<file path="src/rtl/adc_seq_pkg.sv">
// Shared types and helpers for the ADC sequencer.
//   seq_state_e : sequencer FSM states
//   idx_w       : index width for n items, never less than 1
//   next_chan   : round-robin pick of the next set mask bit after ptr, wrapping
package adc_seq_pkg;

   localparam int MAXCH = 32;

   typedef enum logic [2:0] {
      ST_IDLE,
      ST_INIT,
      ST_SAMP,
      ST_COMP,
      ST_UPD,
      ST_CAPT,
      ST_OUT
   } seq_state_e;

   function automatic int idx_w(input int n);
      return (n <= 1) ? 1 : $clog2(n);
   endfunction

   // Returns ptr unchanged when mask is empty; callers never use the pick then.
   function automatic int next_chan(input logic [MAXCH-1:0] mask, input int ptr, input int n);
      int   c;
      logic found;
      next_chan = ptr;
      found     = 1'b0;
      for (int i = 1; i <= MAXCH; i++) begin
         c = ptr + i;
         if (c >= n) c = c - n;
         if (!found && i <= n) begin
            if (mask[c[4:0]]) begin
               next_chan = c;
               found     = 1'b1;
            end
         end
      end
   endfunction

endpackage

</file>
<file path="src/rtl/adc_seq_rr.sv">
// Round-robin channel picker.
//   clk, rst : clock, synchronous active-high reset
//   mask     : enabled channels
//   load     : commit the current pick as the new pointer
//   pick     : next enabled channel after the pointer (combinational)
// The pointer resets to Nch-1 so the first pick is the lowest set mask bit.
module adc_seq_rr
   import adc_seq_pkg::*;
#(
   parameter  int Nch = 4,
   localparam int CW  = idx_w(Nch)
) (
   input  logic          clk,
   input  logic          rst,
   input  logic [Nch-1:0] mask,
   input  logic          load,
   output logic [CW-1:0] pick
);

   logic [CW-1:0] ptr;

   assign pick = CW'(next_chan(MAXCH'(mask), int'(ptr), Nch));

   always_ff @(posedge clk) begin
      if (rst)       ptr <= CW'(Nch - 1);
      else if (load) ptr <= pick;
   end

endmodule

</file>
<file path="src/rtl/adc_seqctrl.sv">
// SAR ADC sequencer and result collector.
//   clk, rst            : clock, synchronous active-high reset
//   start, cont         : single-shot request, continuous mode
//   ch_mask             : enabled slices, served round-robin
//   samp_cycles         : sampling length (0 treated as 1), latched at INIT
//   comp_out            : comparator decision per slice
//   seq_init/samp/comp/update : phase strobes
//   ch_en               : one-hot active slice, INIT through CAPT
//   busy                : conversion in progress
//   res_data/chan/valid, res_ready : result handoff, first decision in MSB
//
// state | meaning
// IDLE  | waiting for start or cont with a non-empty mask
// INIT  | 1 cycle, channel picked, seq_init
// SAMP  | max(samp_cycles,1) cycles, seq_samp
// COMP  | 1 cycle, seq_comp (decision k)
// UPD   | 1 cycle, seq_update, decision k captured
// CAPT  | last decision captured, no strobes
// OUT   | res_valid held until res_ready
module adc_seqctrl
   import adc_seq_pkg::*;
#(
   parameter  int Madc  = 17,
   parameter  int Nch   = 4,
   parameter  int SAMPW = 8,
   localparam int CW    = idx_w(Nch)
) (
   input  logic             clk,
   input  logic             rst,
   input  logic             start,
   input  logic             cont,
   input  logic [Nch-1:0]   ch_mask,
   input  logic [SAMPW-1:0] samp_cycles,
   input  logic [Nch-1:0]   comp_out,
   output logic             seq_init,
   output logic             seq_samp,
   output logic             seq_comp,
   output logic             seq_update,
   output logic [Nch-1:0]   ch_en,
   output logic             busy,
   output logic [Madc-1:0]  res_data,
   output logic [CW-1:0]    res_chan,
   output logic             res_valid,
   input  logic             res_ready
);

   localparam int KW = idx_w(Madc);

   seq_state_e       state, state_nxt;
   logic [SAMPW-1:0] samp_lat, samp_cnt;
   logic [KW-1:0]    bit_cnt;
   logic [Madc-1:0]  sr;
   logic [CW-1:0]    ch_idx, pick;
   logic             pick_load;
   logic             cur_bit;

   assign cur_bit   = comp_out[ch_idx];
   assign pick_load = (state_nxt == ST_INIT);

   adc_seq_rr #(.Nch(Nch)) u_rr (
      .clk  (clk),
      .rst  (rst),
      .mask (ch_mask),
      .load (pick_load),
      .pick (pick)
   );

   always_comb begin
      state_nxt = state;
      unique case (state)
         ST_IDLE: if ((start || cont) && (|ch_mask)) state_nxt = ST_INIT;
         ST_INIT: state_nxt = ST_SAMP;
         ST_SAMP: if (samp_cnt == '0) state_nxt = ST_COMP;
         ST_COMP: state_nxt = (bit_cnt == KW'(Madc - 1)) ? ST_CAPT : ST_UPD;
         ST_UPD:  state_nxt = ST_COMP;
         ST_CAPT: state_nxt = ST_OUT;
         ST_OUT:  if (res_ready) state_nxt = (cont && (|ch_mask)) ? ST_INIT : ST_IDLE;
         default: state_nxt = ST_IDLE;
      endcase
   end

   // Outputs are decoded from the next state so they line up with the state register.
   always_ff @(posedge clk) begin
      if (rst) begin
         state      <= ST_IDLE;
         seq_init   <= 1'b0;
         seq_samp   <= 1'b0;
         seq_comp   <= 1'b0;
         seq_update <= 1'b0;
         busy       <= 1'b0;
         res_valid  <= 1'b0;
         ch_en      <= '0;
         ch_idx     <= '0;
         samp_lat   <= '0;
         samp_cnt   <= '0;
         bit_cnt    <= '0;
         sr         <= '0;
         res_data   <= '0;
         res_chan   <= '0;
      end else begin
         state      <= state_nxt;
         seq_init   <= (state_nxt == ST_INIT);
         seq_samp   <= (state_nxt == ST_SAMP);
         seq_comp   <= (state_nxt == ST_COMP);
         seq_update <= (state_nxt == ST_UPD);
         busy       <= (state_nxt != ST_IDLE);
         res_valid  <= (state_nxt == ST_OUT);

         if (state_nxt == ST_INIT) begin
            ch_idx   <= pick;
            ch_en    <= Nch'(1) << pick;
            samp_lat <= (samp_cycles == '0) ? SAMPW'(1) : samp_cycles;
            bit_cnt  <= '0;
            sr       <= '0;
         end else if (state_nxt == ST_OUT || state_nxt == ST_IDLE) begin
            ch_en <= '0;
         end

         if (state == ST_INIT)
            samp_cnt <= samp_lat - 1'b1;
         else if (state == ST_SAMP && samp_cnt != '0)
            samp_cnt <= samp_cnt - 1'b1;

         if (state == ST_UPD) begin
            sr      <= {sr[Madc-2:0], cur_bit};
            bit_cnt <= bit_cnt + 1'b1;
         end

         // Last decision goes straight into the output word; sr is free for the next conversion.
         if (state == ST_CAPT) begin
            res_data <= {sr[Madc-2:0], cur_bit};
            res_chan <= ch_idx;
         end
      end
   end

endmodule

</file>
<file path="config.mk">
export PLATFORM = asap7
export DESIGN_NAME = adc_seqctrl
export DESIGN_NICKNAME = d
export VERILOG_FILES = /design/src/rtl/adc_seq_pkg.sv /design/src/rtl/adc_seq_rr.sv /design/src/rtl/adc_seqctrl.sv
export SDC_FILE = /design/constraint.sdc
export NUM_CORES = 1
export LEC_CHECK = 0
export ABC_AREA = 1
export BUFFER_PORTS_ARGS = -buffer_cell BUFx2_ASAP7_75t_R
export CAP_MARGIN = 25
export CORE_UTILIZATION = 59
export CORNER = TC
export DETAILED_ROUTE_END_ITERATION = 6
export PLACE_DENSITY = 0.83
export SLEW_MARGIN = 20
export SYNTH_ARGS = -nofsm -noshare
export SYNTH_HDL_FRONTEND = slang
export SYNTH_SLANG_ARGS = --single-unit
</file>
<file path="constraint.sdc">
# times in ps, capacitances in fF
create_clock -name clk -period 320 [get_ports clk]
set_input_delay 64 -clock clk [delete_from_list [all_inputs] [get_ports clk]]
set_output_delay 64 -clock clk [all_outputs]
set_load 2 [all_outputs]
</file>
# [Yosys cells after proc, flatten, opt, wreduce, memory -nomap -nowiden]
# Index checks and enable logic that the tools add are counted.
[classes] add_sub_neg=11 n_lt_le_gt_ge=9 eq_ne=12 n_shift=1 n_mux=41 n_reduce_logical=15
[op_table] operator="32-bit by 4-bit greater-or-equal comparator with 1-bit output, second input constant" n=4
[op_table] operator="16-bit 2-to-1 mux" n=2
[op_table] operator="5-bit 2-to-1 mux" n=6
[op_table] operator="5-bit by 6-bit less-than comparator with 1-bit output, second input constant" n=4
[op_table] operator="8-bit 2-to-1 mux" n=3
[op_table] operator="3-bit one-hot mux with 7 select lines" n=1
[op_table] operator="1-bit binary-select mux with 5-bit select" n=4
[op_table] operator="8-bit zero test" n=2
[op_table] operator="8-bit by 1-bit subtractor with 8-bit output, second input constant" n=2
[op_table] operator="3-bit equality test, second input constant" n=5
[op_table] operator="2-bit 2-to-1 mux" n=7
[op_table] operator="3-bit by 2-bit equality test with 1-bit output, second input constant" n=4
[op_table] operator="1-bit 2-to-1 mux" n=12
[op_table] operator="3-bit by 3-bit subtractor with 4-bit output, second input constant" n=3
[op_table] operator="3-bit 2-to-1 mux" n=3
[op_table] operator="4-bit 2-to-1 mux" n=2
[op_table] operator="8-bit nonzero test" n=1
[op_table] operator="2-bit by 2-bit adder with 3-bit output, second input constant" n=2
[op_table] operator="3-bit by 1-bit equality test with 1-bit output, second input constant" n=2
[op_table] operator="3-bit zero test" n=2
[op_table] operator="2-bit nonzero test" n=3
[op_table] operator="5-bit by 1-bit adder with 5-bit output, second input constant" n=1
[op_table] operator="5-bit equality test, second input constant" n=1
[op_table] operator="4-bit by 3-bit subtractor with 5-bit output, second input constant" n=1
[op_table] operator="other kinds (9)" n=12
[word_totals] ff_bits=73 in_bits=21 output_inout_bits=29 elab_cells=105

# [Logic depth before layout (Yosys ltp)]
# Gate-level depths: netlist of the first run.
[depth] ltp_word=14 depth_mapped=11 mapped_depth_nobuf=10

# [By module]
# From an unflattened synthesis of the first run, not the netlist that was laid out.
[unflattened] cells_unflattened=448 area_unflattened_um2=55.258
[by_module_without_submodules] module="adc_seqctrl" instances=1 cells_per_inst=407 area_per_inst_um2=50.768 seq_area_each_um2=20.704
[by_module_without_submodules] module="adc_seq_rr" instances=1 cells_per_inst=41 area_per_inst_um2=4.491 seq_area_each_um2=0.583

# [Worst setup path after synthesis of the first run]
# OpenSTA, ideal clock, no wires.
[synth_path] path_kind="register to register" from="register u_rr.ptr[0]" to="register ch_en[0]" setup_ps=21.5 arrival_time_ps=246.9 required_time_ps=298.5 path_slack_ps=51.6 path_stages_with_launch=11 path_buffers=1 period_less_slack_ps=268.4 cell_sequence="DFFHQNx1 > BUFx6f > XOR2x2 > OAI21x1 > NAND2x2 > NOR2x1 > OAI21x1 > NAND2x2 > INVx3 > NAND2x1 > AOI21x1"
[synth_between] elab_chain_len=14 elab_cells_between_ends=38 classes_between="add/sub: 8; order compare: 4; shift: 1; mux: 25"
[synth_lines] element="from (decl)" line_no="adc_seq_rr.sv:20" source="logic [CW-1:0] ptr;"
[synth_lines] element="from (signal assigned)" line_no="adc_seq_rr.sv:25" source="if (rst) ptr <= CW'(Nch - 1);"
[synth_lines] element="from (signal assigned)" line_no="adc_seq_rr.sv:26" source="else if (load) ptr <= pick;"
[synth_lines] element="2-bit by 1-bit adder with 3-bit output" line_no="adc_seq_pkg.sv:30" source="c = ptr + i;"
[synth_lines] element="32-bit by 4-bit greater-or-equal comparator with 1-bit output / 3-bit by 3-bit subtractor with 4-bit output (equally long branches)" line_no="adc_seq_pkg.sv:31" source="if (c >= n) c = c - n;"
[synth_lines] element="5-bit 2-to-1 mux" line_no="adc_seq_pkg.sv:31"
[synth_lines] element="1-bit binary-select mux with 5-bit select" line_no="adc_seq_pkg.sv:33" source="if (mask[c[4:0]]) begin"
[synth_lines] element="1-bit 2-to-1 mux (not written as such)" line_no="adc_seq_pkg.sv:33"
[synth_lines] element="2-bit 2-to-1 mux (2 in series)" line_no="adc_seq_pkg.sv:33"
[synth_lines] element="2-bit 2-to-1 mux" line_no="adc_seq_pkg.sv:32" source="if (!found && i <= n) begin"
[synth_lines] element="2-bit 2-to-1 mux" line_no="adc_seq_pkg.sv:33"
[synth_lines] element="2-bit 2-to-1 mux" line_no="adc_seq_pkg.sv:32"
[synth_lines] element="2-bit 2-to-1 mux" line_no="adc_seq_pkg.sv:33"
[synth_lines] element="2-bit 2-to-1 mux (*)" line_no="adc_seq_pkg.sv:32"
[synth_lines] element="1-bit by 2-bit left shift with 4-bit output (*)" line_no="adc_seqctrl.sv:111" source="ch_en <= Nch'(1) << pick;"
[synth_lines] element="4-bit 2-to-1 mux (*)" line_no="adc_seqctrl.sv:109" source="if (state_nxt == ST_INIT) begin"
[synth_lines] element="to (signal assigned)" line_no="adc_seqctrl.sv:111"
[synth_lines] element="to (decl)" line_no="adc_seqctrl.sv:39" source="output logic [Nch-1:0] ch_en,"
# Every way passes the cells marked *; elsewhere a longest branch is shown, timed or not. The select of a mux whose other input is x is not followed.
# A chain may end at the register's enable or synchronous reset.

# [Worst setup path after layout of the first run]
[layout_path] from="register state[2]" to="register bit_cnt[3]"
[layout_between] elab_chain_len=4 elab_cells_between_ends=14 classes_between="eq/ne: 7; mux: 5; reduce/logical: 2"
[layout_lines] element="from (decl)" line_no="adc_seqctrl.sv:49" source="seq_state_e state, state_nxt;"
[layout_lines] element="from (signal assigned)" line_no="adc_seqctrl.sv:101" source="state <= state_nxt;"
[layout_lines] element="3-bit equality test (tied with other cells)" line_no="adc_seqctrl.sv:70" source="unique case (state)"
[layout_lines] element="3-bit one-hot mux with 7 select lines" line_no="adc_seqctrl.sv:70"
[layout_lines] element="3-bit by 1-bit equality test with 1-bit output" line_no="adc_seqctrl.sv:109"
[layout_lines] element="2-bit nonzero test (no source line)"
[layout_lines] element="to (signal assigned)" line_no="adc_seqctrl.sv:126" source="bit_cnt <= bit_cnt + 1'b1;"
[layout_lines] element="to (decl)" line_no="adc_seqctrl.sv:51" source="logic [KW-1:0] bit_cnt;"
# Several ways; a longest one is shown, not always the timed one.

==> results by group, run 1 <==
Outcome
  – Status: finished, final reports clean

Worst setup path
  – Worst path max stage delay: roughly 88 ps
  – Crit-path cells: NAND2x2 > NOR2x1 > AO21x2 > AOI21x1 > BUFx3 > AO21x2 > AND3x2
  – Top delay family on crit path: flip-flops
  – Worst Setup End Kind: register
  – Worst Path Buf+Inv: 1
  – CP required: ~370 ps
  – Worst Setup SP: state[2]$_SDFF_PP0_
  – Reg2reg start: state[2]$_SDFF_PP0_
  – CP Max Fanout: 19
  – Reg2reg path depth: 7
  – R2r setup slk: 14 ps
  – Crit Path Class: register to register
  – Critical path depth in cells: 7
  – CP arrival: roughly 360 ps
  – Startpoint Class: register
  – Critical Path Slowest Stage Cell: DFFHQNx2
  – Crit path top cell by count: AO21x2
  – Reg2reg end: bit_cnt[3]$_SDFFE_PP0P_

Die
  – Chip width: 11.76 µm
  – Die ar.: 138.2 µm²
  – Die Ht: between 10 and 15 µm
  – Initial Utilization: approximately three fifths
  – # IOs: 50
  – Row count: 35
  – Core area: roughly 92 µm²

Power
  – Leak Pwr: 57.68 nW
  – Maximum vdd drop: between 5 and 6 mV
  – Pwr/cell area: ~19000 nW/µm²

Drt
  – Post-DR wirelength/cell: approximately 1.6 µm
  – Vias per std cell: 6.351
  – Post-route DRC violation count: 0
  – Initial DRC count: 64
  – Routed Antenna Nets: 0
  – Post-Route WL: approximately 910 µm
  – 1st-pass router iterations: 3
  – Via count: 3658

Synthesis
  – Post-Syn Area: 56.18 µm²
  – Asr flop ratio synth: 0%
  – Largest cells by area after synthesis: DFFHQNx1, OA21x2, INVx1, NAND2x1, NOR2x1
  – Top-area cell type share of the netlist area: 37.89%
  – Most common library cells after synthesis: INVx1, DFFHQNx1, OA21x2
  – Avg Inst Size Synth: approximately 0.12 µm²
  – Ys flop type: DFFHQNx1
  – Count leader, synth: INVx1
  – Area leader, netlist: DFFHQNx1
  – Post-synthesis sequential area ratio: between 30% and 40%
  – Yosys warns: 1
  – Syn Inst Count: approximately 450
  – Synth Register Bits: 73
  – Syn Nets: 472
  – Cell variety after synth: 36

Clock tree
  – CTS tree: done
  – Hold_buf cts: 0
  – Clock Path Buffers: 2
  – Worst-path clk slew: about 40 ps
  – Clock H-tree levels: 3
  – Clk root buf: BUFx2
  – Sink Count: 73
  – # resized after CTS: 0
  – Setup bufs post-CTS: 0
  – Later-pin clock latency in the skew report: 66 ps
  – CTS Buf Count: 9

Placed design
  – Gp weighted congestion: 0.5434
  – Port Buffers: just under 50
  – # placed instances: 560
  – Hpwl dp: about 690 µm

Timing
  – Max-slew headroom: 74.27%
  – Max Fclk: approximately 3300 MHz
  – Clock skew: roughly 6.4 ps
  – Tcrit/Tclk final: between 90 and 100%
  – Setup TNS Final: 0 ps
  – WHS: 24.79 ps
  – Least-Margin Pin Slew: 82.33 ps
  – Final setup viols: 0
  – RSZ-0062 raised after global routing: false
  – Minimum clock period after layout: between 300 and 400 ps
  – Slew Viols, Final: 0
  – Endpoints failing hold: 0

Hold path
  – Hold EP: samp_lat[6]$_SDFFE_PP0P_
  – Hold Crit Depth: 2
  – HP Class: input pin to register
  – Hold path start: samp_cycles[6]

Final layout
  – Synth-to-Final Area Change: 11.96%
  – Fillers: approximately 460
  – Layout Cells excl Fill: roughly 580
  – Share of cells above drive strength 1: ~37%
  – Fin nets: roughly 520
  – N_diodes: 0

GRT
  – First-pass GRT wire length: around 1.5 mm
  – Largest net degree at the start of global routing: 36
  – Vias in the first global route: 3540
  – Gr ovfl total: 0
  – GRT Util Overall: under 10%

Run
  – Max-cap viol count: 0
## where the power goes
part	switching [mW]	total (mW)	leakage (nW)	internal, mW
logic	0.366	0.596	38.7	0.229
clock network	0.103	0.217	2.82	0.114
registers	0.0338	0.382	16.2	0.348
total	0.503	1.20	57.7	0.692
## worst reg2reg max path: cells and delay by family, from the launching register on
kind            cells  stage delay (ps)
compound gates      3               88
flops               1               88
simple gates        3               78
buf+inv             1               40
## sequential cells by signal (all words and copies together) (netlist names), 2 cells and up
signal,flops
bit_cnt,5
ch_en,4
ch_idx,2
res_chan,2
res_data,17
samp_cnt,8
samp_lat,8
sr,16
state,3
u_rr.ptr,2
## worst max path at each step
stage | endpoint | slack (ps)
floorplan | ch_en[0]$_SDFFE_PP0P_ | 52
global placement | bit_cnt[3]$_SDFFE_PP0P_ | 16
detailed placement | bit_cnt[3]$_SDFFE_PP0P_ | 12
CTS | bit_cnt[3]$_SDFFE_PP0P_ | 8
global route | ch_en[2]$_SDFFE_PP0P_ | 5
finish | bit_cnt[3]$_SDFFE_PP0P_ | 14
## cells in the final DEF (no fill, tap or decap), types with 2 or more instances in the layout
cell type  count
OAI21x1       23
NAND3x2        3
AND2x2        27
BUFx3         11
INVx2          4
AND3x2         2
INVx3          3
AOI21x1       24
OA21x2        50
AND3x1         7
XOR2x2         2
DFFHQNx1      72
OR3x1          5
NOR2x1        33
NAND2x2        6
AO21x1        15
OR4x1          2
INVx5          3
INVx1         77
AO21x2         2
NAND2x1       37
NOR2x2         3
AND4x1         3
AO22x1        15
BUFx24         2
OA211x2        3
BUFx2         58
XNOR2x2        3
## cells by family after synthesis
kind of cell	synth area share [%]
AOI/OAI and AO/OA	26.19
xor gates and xnor gates	1.739
buffers and inverters	10.67
DFF	37.89
and+or+nand+nor	23.51
## layer usage
layer | routed length [µm] | vias to the layer above | global-route usage, % | part of all wire, %
M1 | - | 1532 | - | -
M2 | 362 | 1961 | 18.13 | 40
M6 | 0 | 0 | 0 | 0
M5 | 25 | 0 | 2.602 | 2.8
M4 | 65 | 26 | 2.660 | 7.2
M3 | 454 | 139 | 17.59 | 50
M7 | 0 | - | 0 | 0
## through the flow
stage                     cell area (µm²)  util, %  setup WS (ps)  power [mW]
after global routing                62.90    68.48          5.118       1.238
after global placement              60.75    66.14          15.95      0.9845
after floorplan                     56.18        -          51.61      0.9417
after detailed placement            60.75    66.14          12.34      0.9915
after CTS                           62.88    68.46          8.365       1.199
final                               62.90    68.48          14.28       1.195
## cell type report
type / instances / area (µm²) / area share (%)
multi-input combinational: 272 / 28.90 / 45.94
timing repair buffer: 61 / 4.680 / 7.441
clock inverter: 3 / 0.2770 / 0.4404
inverter: 84 / 3.849 / 6.120
tap: 70 / 2.041 / 3.245
sequential: 73 / 21.30 / 33.87
clock buffer: 13 / 1.852 / 2.944
(Power assumes the default switching activity.)
==> run 2: changes to the inputs <==
CORE_ASPECT_RATIO = 0.6   (was unset)
CORE_UTILIZATION = 35   (was 59)
PLACE_DENSITY = 0.55   (was 0.83)
SYNTH_HIERARCHICAL = 1   (was unset)
SYNTH_MINIMUM_KEEP_SIZE = 0   (was unset)
==> results by group, run 2 <==
Final layout
  – Fin nets: 521
  – Layout Cells excl Fill: between 500 and 600
  – Synth-to-Final Area Change: 12.27%
  – Share of cells above drive strength 1: a little under a third
  – Most frequent cells in the layout: INVx1, DFFHQNx1, NAND2x1, AOI21x1, BUFx2
  – N_diodes: 0
  – Biggest registers after layout: res_data: 17 flops, sr: 16 flops
  – Post-layout instance area: approximately 62 µm²
  – Fin util: 40.66%
  – Largest reg by FF count: res_data
  – Max FFs per register: 17
  – Most common cell after layout, fill and taps aside: INVx1

Worst setup path
  – CP required: between 300 and 400 ps
  – R2r setup slk: 13 ps
  – Reg2reg path depth: 9
  – Crit Path Class: register to register
  – Startpoint Class: register
  – Reg2reg start: u_rr/ptr[1]$_SDFFE_PP1P_
  – CP Max Fanout: 6
  – Reg2reg end: ch_en[3]$_SDFFE_PP0P_
  – Worst Setup End Kind: register
  – CP arrival: 360 ps

Timing
  – Max-slew headroom: between 70 and 80%
  – Slew Viols, Final: 0
  – WHS: 20.57 ps
  – Worst setup margin: roughly 13 ps
  – Setup TNS Final: 0 ps
  – RSZ-0062 raised after global routing: false
  – Endpoints failing hold: 0
  – Tcrit/Tclk final: 95.86%
  – Clock skew: about 3.7 ps
  – Minimum clock period after layout: roughly 310 ps
  – Least-Margin Pin Slew: 93.27 ps
  – Max Fclk: 3260 MHz
  – Final setup viols: 0

Clock tree
  – Clock H-tree levels: 3
  – Later-pin clock latency in the skew report: about 64 ps
  – Clk root buf: BUFx4
  – Clock Path Buffers: 2
  – Setup bufs post-CTS: 0
  – Worst-path clk slew: 26 ps
  – CTS tree: done
  – Sink Count: 73
  – CTS Buf Count: 9
  – Hold_buf cts: 0
  – # resized after CTS: 0

Run
  – Max-cap viol count: 0

Power
  – Sw power: between 0.4 and 0.5 mW
  – Switching share of total power: between 40% and 50%
  – Overall Power: between 1 and 1.5 mW
  – Power Internal: ~0.67 mW
  – Maximum vdd drop: 6.062 mV
  – Clock Power Share: a little under a fifth
  – Leak Pwr: 55.91 nW
  – Pwr/cell area: roughly 19000 nW/µm²
  – Combinational share of power: a little under half
  – Sequential power share: between 30% and 40%

Synthesis
  – Post-synthesis sequential area ratio: roughly 39%
  – Cell variety after synth: 33
  – Yosys warns: 33
  – Count leader, synth: INVx1
  – Largest cells by area after synthesis: DFFHQNx1, AOI21x1, NAND2x1, OA21x2, OAI21x1
  – Area leader, netlist: DFFHQNx1
  – Synth Register Bits: 73
  – Top-area cell type share of the netlist area: around two fifths
  – Avg Inst Size Synth: roughly 0.12 µm²
  – Syn Nets: between 400 and 500
  – Syn Inst Count: ~450
  – Asr flop ratio synth: 0%
  – Post-Syn Area: between 50 and 60 µm²
  – Most common library cells after synthesis: INVx1, DFFHQNx1, NAND2x1
  – Ys flop type: DFFHQNx1

Placed design
  – Hpwl dp: approximately 740 µm
  – Port Buffers: a little under 50
  – Area post-placement: roughly 60 µm²
  – Gp weighted congestion: between 0.5 and 0.6
  – Worst slack at placement: 4.010 ps
  – # placed instances: between 500 and 600

Drt
  – M3 WL post-DR: approximately 390 µm
  – Post-route DRC violation count: 0
  – Post-Route WL: roughly 1000 µm
  – Initial DRC count: 58
  – Routed Antenna Nets: 0
  – 1st-pass router iterations: 3
  – M4 wire len: around 74 µm
  – M2 WL: between 400 and 500 µm
  – Vias per std cell: around 6.3
  – Post-DR wirelength/cell: about 1.7 µm
  – Via count: between 3000 and 4000

Die
  – Row count: 35
  – Die ar.: ~210 µm²
  – Die Ht: between 10 and 15 µm
  – # IOs: 50
  – Chip width: between 15 and 20 µm
  – Initial Utilization: roughly 36%
  – Core area: about 150 µm²

GRT
  – GRT Util Overall: under 10%
  – First-pass GRT wire length: ~1.6 mm
  – Gr ovfl total: 0
  – Vias in the first global route: between 3000 and 4000
  – Largest net degree at the start of global routing: 41

Hold path
  – HP Class: input pin to register
  – Hold path start: samp_cycles[3]
  – Hold Crit Depth: 3
  – Hold EP: samp_lat[3]$_SDFFE_PP0P_

Outcome
  – Status: finished, final reports clean
[run 2: how the worst max path moves through the flow]
stage / slack (ps) / endpoint / cells past startpoint / startpoint
global route: 2 / ch_en[3]$_SDFFE_PP0P_ / 9 / u_rr/ptr[1]$_SDFFE_PP1P_
floorplan: 30 / sr[8]$_SDFFE_PP0P_ / 9 / state[1]$_SDFF_PP0_
finish: 13 / ch_en[3]$_SDFFE_PP0P_ / 9 / u_rr/ptr[1]$_SDFFE_PP1P_
CTS: 6 / ch_en[3]$_SDFFE_PP0P_ / 9 / u_rr/ptr[0]$_SDFFE_PP1P_
global placement: 14 / ch_en[3]$_SDFFE_PP0P_ / 9 / u_rr/ptr[0]$_SDFFE_PP1P_
detailed placement: 4 / ch_en[3]$_SDFFE_PP0P_ / 9 / u_rr/ptr[0]$_SDFFE_PP1P_
[run 2: kinds of logic (layout without fill, tap and decap cells)]
logic type	Yosys count	after routing	synth area share [%]
simple gates	111	111	19.05
flops	73	73	38.52
xor+xnor	6	6	1.768
buf+inv	108	165	11.00
compound gates	150	150	29.66
[run 2: cell type report]
class                           instances  area [µm²]
Clock buffer                           12       1.677
Inverter                               87       3.937
Clock inverter                          4      0.3645
Tap cell                               70       2.041
Multi-Input combinational cell        267       27.89
Fill cell                             779       90.54
Sequential cell                        73       21.30
Timing Repair Buffer                   62       4.826
[run 2: layer usage]
layer | GRT usage [%] | part of all wire, % | vias up
M7 | 0 | 0 | -
M2 | 15.73 | 50 | 1948
M5 | 1.687 | 2.8 | 0
M1 | - | - | 1521
M6 | 0 | 0 | 0
M4 | 2.248 | 7.4 | 33
M3 | 9.841 | 39 | 142
[run 2: power groups by stage]
stage | clock (mW) | combinational [mW] | sequential (mW)
floorplan | 0 | 0.509 | 0.396
global placement | 0 | 0.540 | 0.411
detailed placement | 0 | 0.544 | 0.412
CTS | 0.217 | 0.546 | 0.399
global route | 0.225 | 0.575 | 0.403
finish | 0.213 | 0.543 | 0.399
[run 2: worst max-delay path, cell delays in order, from the launching register on]
cell,delay (ps)
DFFHQNx1,83
XOR2x1,45
OAI21x1,21
NAND2x1,24
AOI21x1,14
XOR2x2,30
INVx1,15
INVx1,16
OR3x1,33
AOI21x1,12
==> run 3: changes to the inputs <==
--- a/config.mk
+++ b/config.mk
@@ -12,5 +12,7 @@
 export CORE_UTILIZATION = 35
 export CORNER = TC
+export CTS_CLUSTER_SIZE = 12
 export DETAILED_ROUTE_END_ITERATION = 6
+export MAX_ROUTING_LAYER = M5
 export PLACE_DENSITY = 0.55
 export SLEW_MARGIN = 20
==> constraint.sdc (replaced) <==
# times in ps, capacitances in fF
create_clock -name clk -period 320 [get_ports clk]
set_input_delay 80 -clock clk [delete_from_list [all_inputs] [get_ports clk]]
set_output_delay 80 -clock clk [all_outputs]
set_load 2 [all_outputs]
==> results by group, run 3 (same netlist as run 2, synthesis figures left out) <==
Worst setup path
  – Startpoint Class: register
  – Reg2reg path depth: 8
  – CP arrival: between 300 and 400 ps
  – Reg2reg end: samp_cnt[7]$_SDFFE_PP0P_
  – Worst Setup End Kind: register
  – CP required: ~370 ps
  – Reg2reg start: state[2]$_SDFF_PP0_
  – Worst Setup SP: state[2]$_SDFF_PP0_
  – Crit Path Class: register to register
  – CP Max Fanout: 7
  – R2r setup slk: between 15 and 20 ps
  – Critical Path End: samp_cnt[7]$_SDFFE_PP0P_

Power
  – Maximum vdd drop: 5.573 mV
  – Sequential power share: roughly 34%
  – Clock Power Share: between 20% and 30%
  – Switching share of total power: ~40%
  – Power Internal: ~0.71 mW
  – Combinational share of power: a little under half
  – Sw power: 0.4761 mW
  – Pwr/cell area: between 15000 and 20000 nW/µm²
  – Leak Pwr: roughly 57 nW

Timing
  – Clock skew: about 3.7 ps
  – Max-slew headroom: 68.05%
  – Final setup viols: 0
  – Minimum clock period after layout: between 300 and 400 ps
  – RSZ-0062 raised after global routing: false
  – Worst setup margin: approximately 18 ps
  – Setup TNS Final: 0 ps
  – Tcrit/Tclk final: a little over nine tenths
  – Slew Viols, Final: 0
  – WHS: 38.57 ps
  – Least-Margin Pin Slew: between 100 and 150 ps
  – Endpoints failing hold: 0
  – Max Fclk: 3310 MHz

Drt
  – M4 wire len: approximately 60 µm
  – Post-Route WL: 976 µm
  – M2 WL: 494 µm
  – Routed Antenna Nets: 0
  – Post-DR wirelength/cell: ~1.7 µm
  – Initial DRC count: 34
  – Post-route DRC violation count: 0
  – Via count: about 3600
  – M3 WL post-DR: about 390 µm
  – 1st-pass router iterations: 3
  – Vias per std cell: about 6.2

Placed design
  – Area post-placement: 59.95 µm²
  – Worst slack at placement: 7.598 ps
  – Hpwl dp: between 700 and 800 µm
  – Gp weighted congestion: roughly 0.57
  – Port Buffers: 49

Outcome
  – Status: finished, final reports clean

Die
  – Row count: 35
  – Die Ht: 11.73 µm
  – Core area: 152.6 µm²
  – Die ar.: approximately 210 µm²
  – Chip width: ~18 µm
  – # IOs: 50
  – Initial Utilization: roughly 36%

Final layout
  – N_diodes: 0
  – Synth-to-Final Area Change: 12.98%
  – Register Area: between 20 and 25 µm²
  – Most common cell after layout, fill and taps aside: INVx1
  – Post-layout instance area: between 60 and 70 µm²
  – Multi-input combinational cell area: about 28 µm²
  – Share of cells above drive strength 1: a little under a third
  – Max FFs per register: 17
  – Fillers: 747
  – Biggest registers after layout: res_data: 17 flops, sr: 16 flops
  – Fin nets: 520
  – Largest reg by FF count: res_data
  – Most frequent cells in the layout: INVx1, DFFHQNx1, NAND2x1, AOI21x1, BUFx2

Clock tree
  – Later-pin clock latency in the skew report: about 63 ps
  – CTS tree: done
  – CTS Buf Count: 9
  – Worst-path clk slew: ~24 ps
  – Clock Path Buffers: 2
  – Clock H-tree levels: 3
  – Clk root buf: BUFx4
  – Sink Count: between 70 and 80
  – Hold_buf cts: 0

Run
  – Max-cap viol count: 0

GRT
  – GRT Util Overall: 7.541%
  – First-pass GRT wire length: around 1.6 mm
  – Gr ovfl total: 0
  – Largest net degree at the start of global routing: slightly above 40
  – Vias in the first global route: about 3400

Hold path
  – HP Class: input pin to register
## run 3: what timing repair did
item	in CTS	in global routing
gates resized for setup	0	1
setup endpoints to repair	0	2
setup buffers	0	0
endpoints found under the hold margin	0	0
## run 3: final cells by class
class / count / area share (%)
Multi-Input combinational cell: 267 / 44.68
Sequential cell: 73 / 34.12
Timing Repair Buffer: 61 / 7.683
Inverter: 87 / 6.305
Clock buffer: 15 / 3.830
Tap cell: 70 / 3.269
Clock inverter: 1 / 0.1168
## run 3: critical path, stage by stage (launching register included)
cell and delay, ps:
DFFHQNx1 81, NAND3x1 59, BUFx3 37, OAI21x1 15, NAND2x1 25, NOR2x1 24, NAND2x1 19, AOI21x1 13
AOI21x1 14
## run 3: per-layer routing
| metal | vias up | share of wire (%) | track usage, % |
|---|---|---|---|
| M1 | 1519 | - | - |
| M5 | 0 | 3.5 | 1.862 |
| M4 | 32 | 6.1 | 2.136 |
| M2 | 1893 | 51 | 15.20 |
| M7 | - | 0 | - |
| M3 | 123 | 40 | 9.438 |
| M6 | 0 | 0 | - |
## run 3: stage by stage
step / power, mW / cells / utilization (%)
floorplan: 0.9056 / 448 / -
finish: 1.189 / 574 / 40.92
global placement: 0.9500 / 558 / 39.29
global route: 1.234 / 574 / 40.92
CTS: 1.195 / 574 / 40.91
detailed placement: 0.9558 / 558 / 39.29
## run 3: how the worst min path moves through the flow
stage / cells after the start / end / start
3_5_place_dp: 1 / samp_lat[5]$_SDFFE_PP0P_ / samp_lat[5]$_SDFFE_PP0P_
6_report: 3 / samp_lat[4]$_SDFFE_PP0P_ / samp_cycles[4]
2_1_floorplan: 1 / samp_lat[7]$_SDFFE_PP0P_ / samp_lat[7]$_SDFFE_PP0P_
5_1_grt: 3 / samp_lat[4]$_SDFFE_PP0P_ / samp_cycles[4]
4_1_cts: 3 / samp_lat[4]$_SDFFE_PP0P_ / samp_cycles[4]
3_3_place_gp: 1 / samp_lat[6]$_SDFFE_PP0P_ / samp_lat[6]$_SDFFE_PP0P_
## run 3: power by group through the flow
stage | logic [mW] | clock network (mW) | registers [mW]
final | 0.544 | 0.246 | 0.399
after global routing | 0.574 | 0.257 | 0.403
after CTS | 0.546 | 0.250 | 0.399
after detailed placement | 0.544 | 0 | 0.411
after global placement | 0.539 | 0 | 0.411
after floorplan | 0.509 | 0 | 0.396
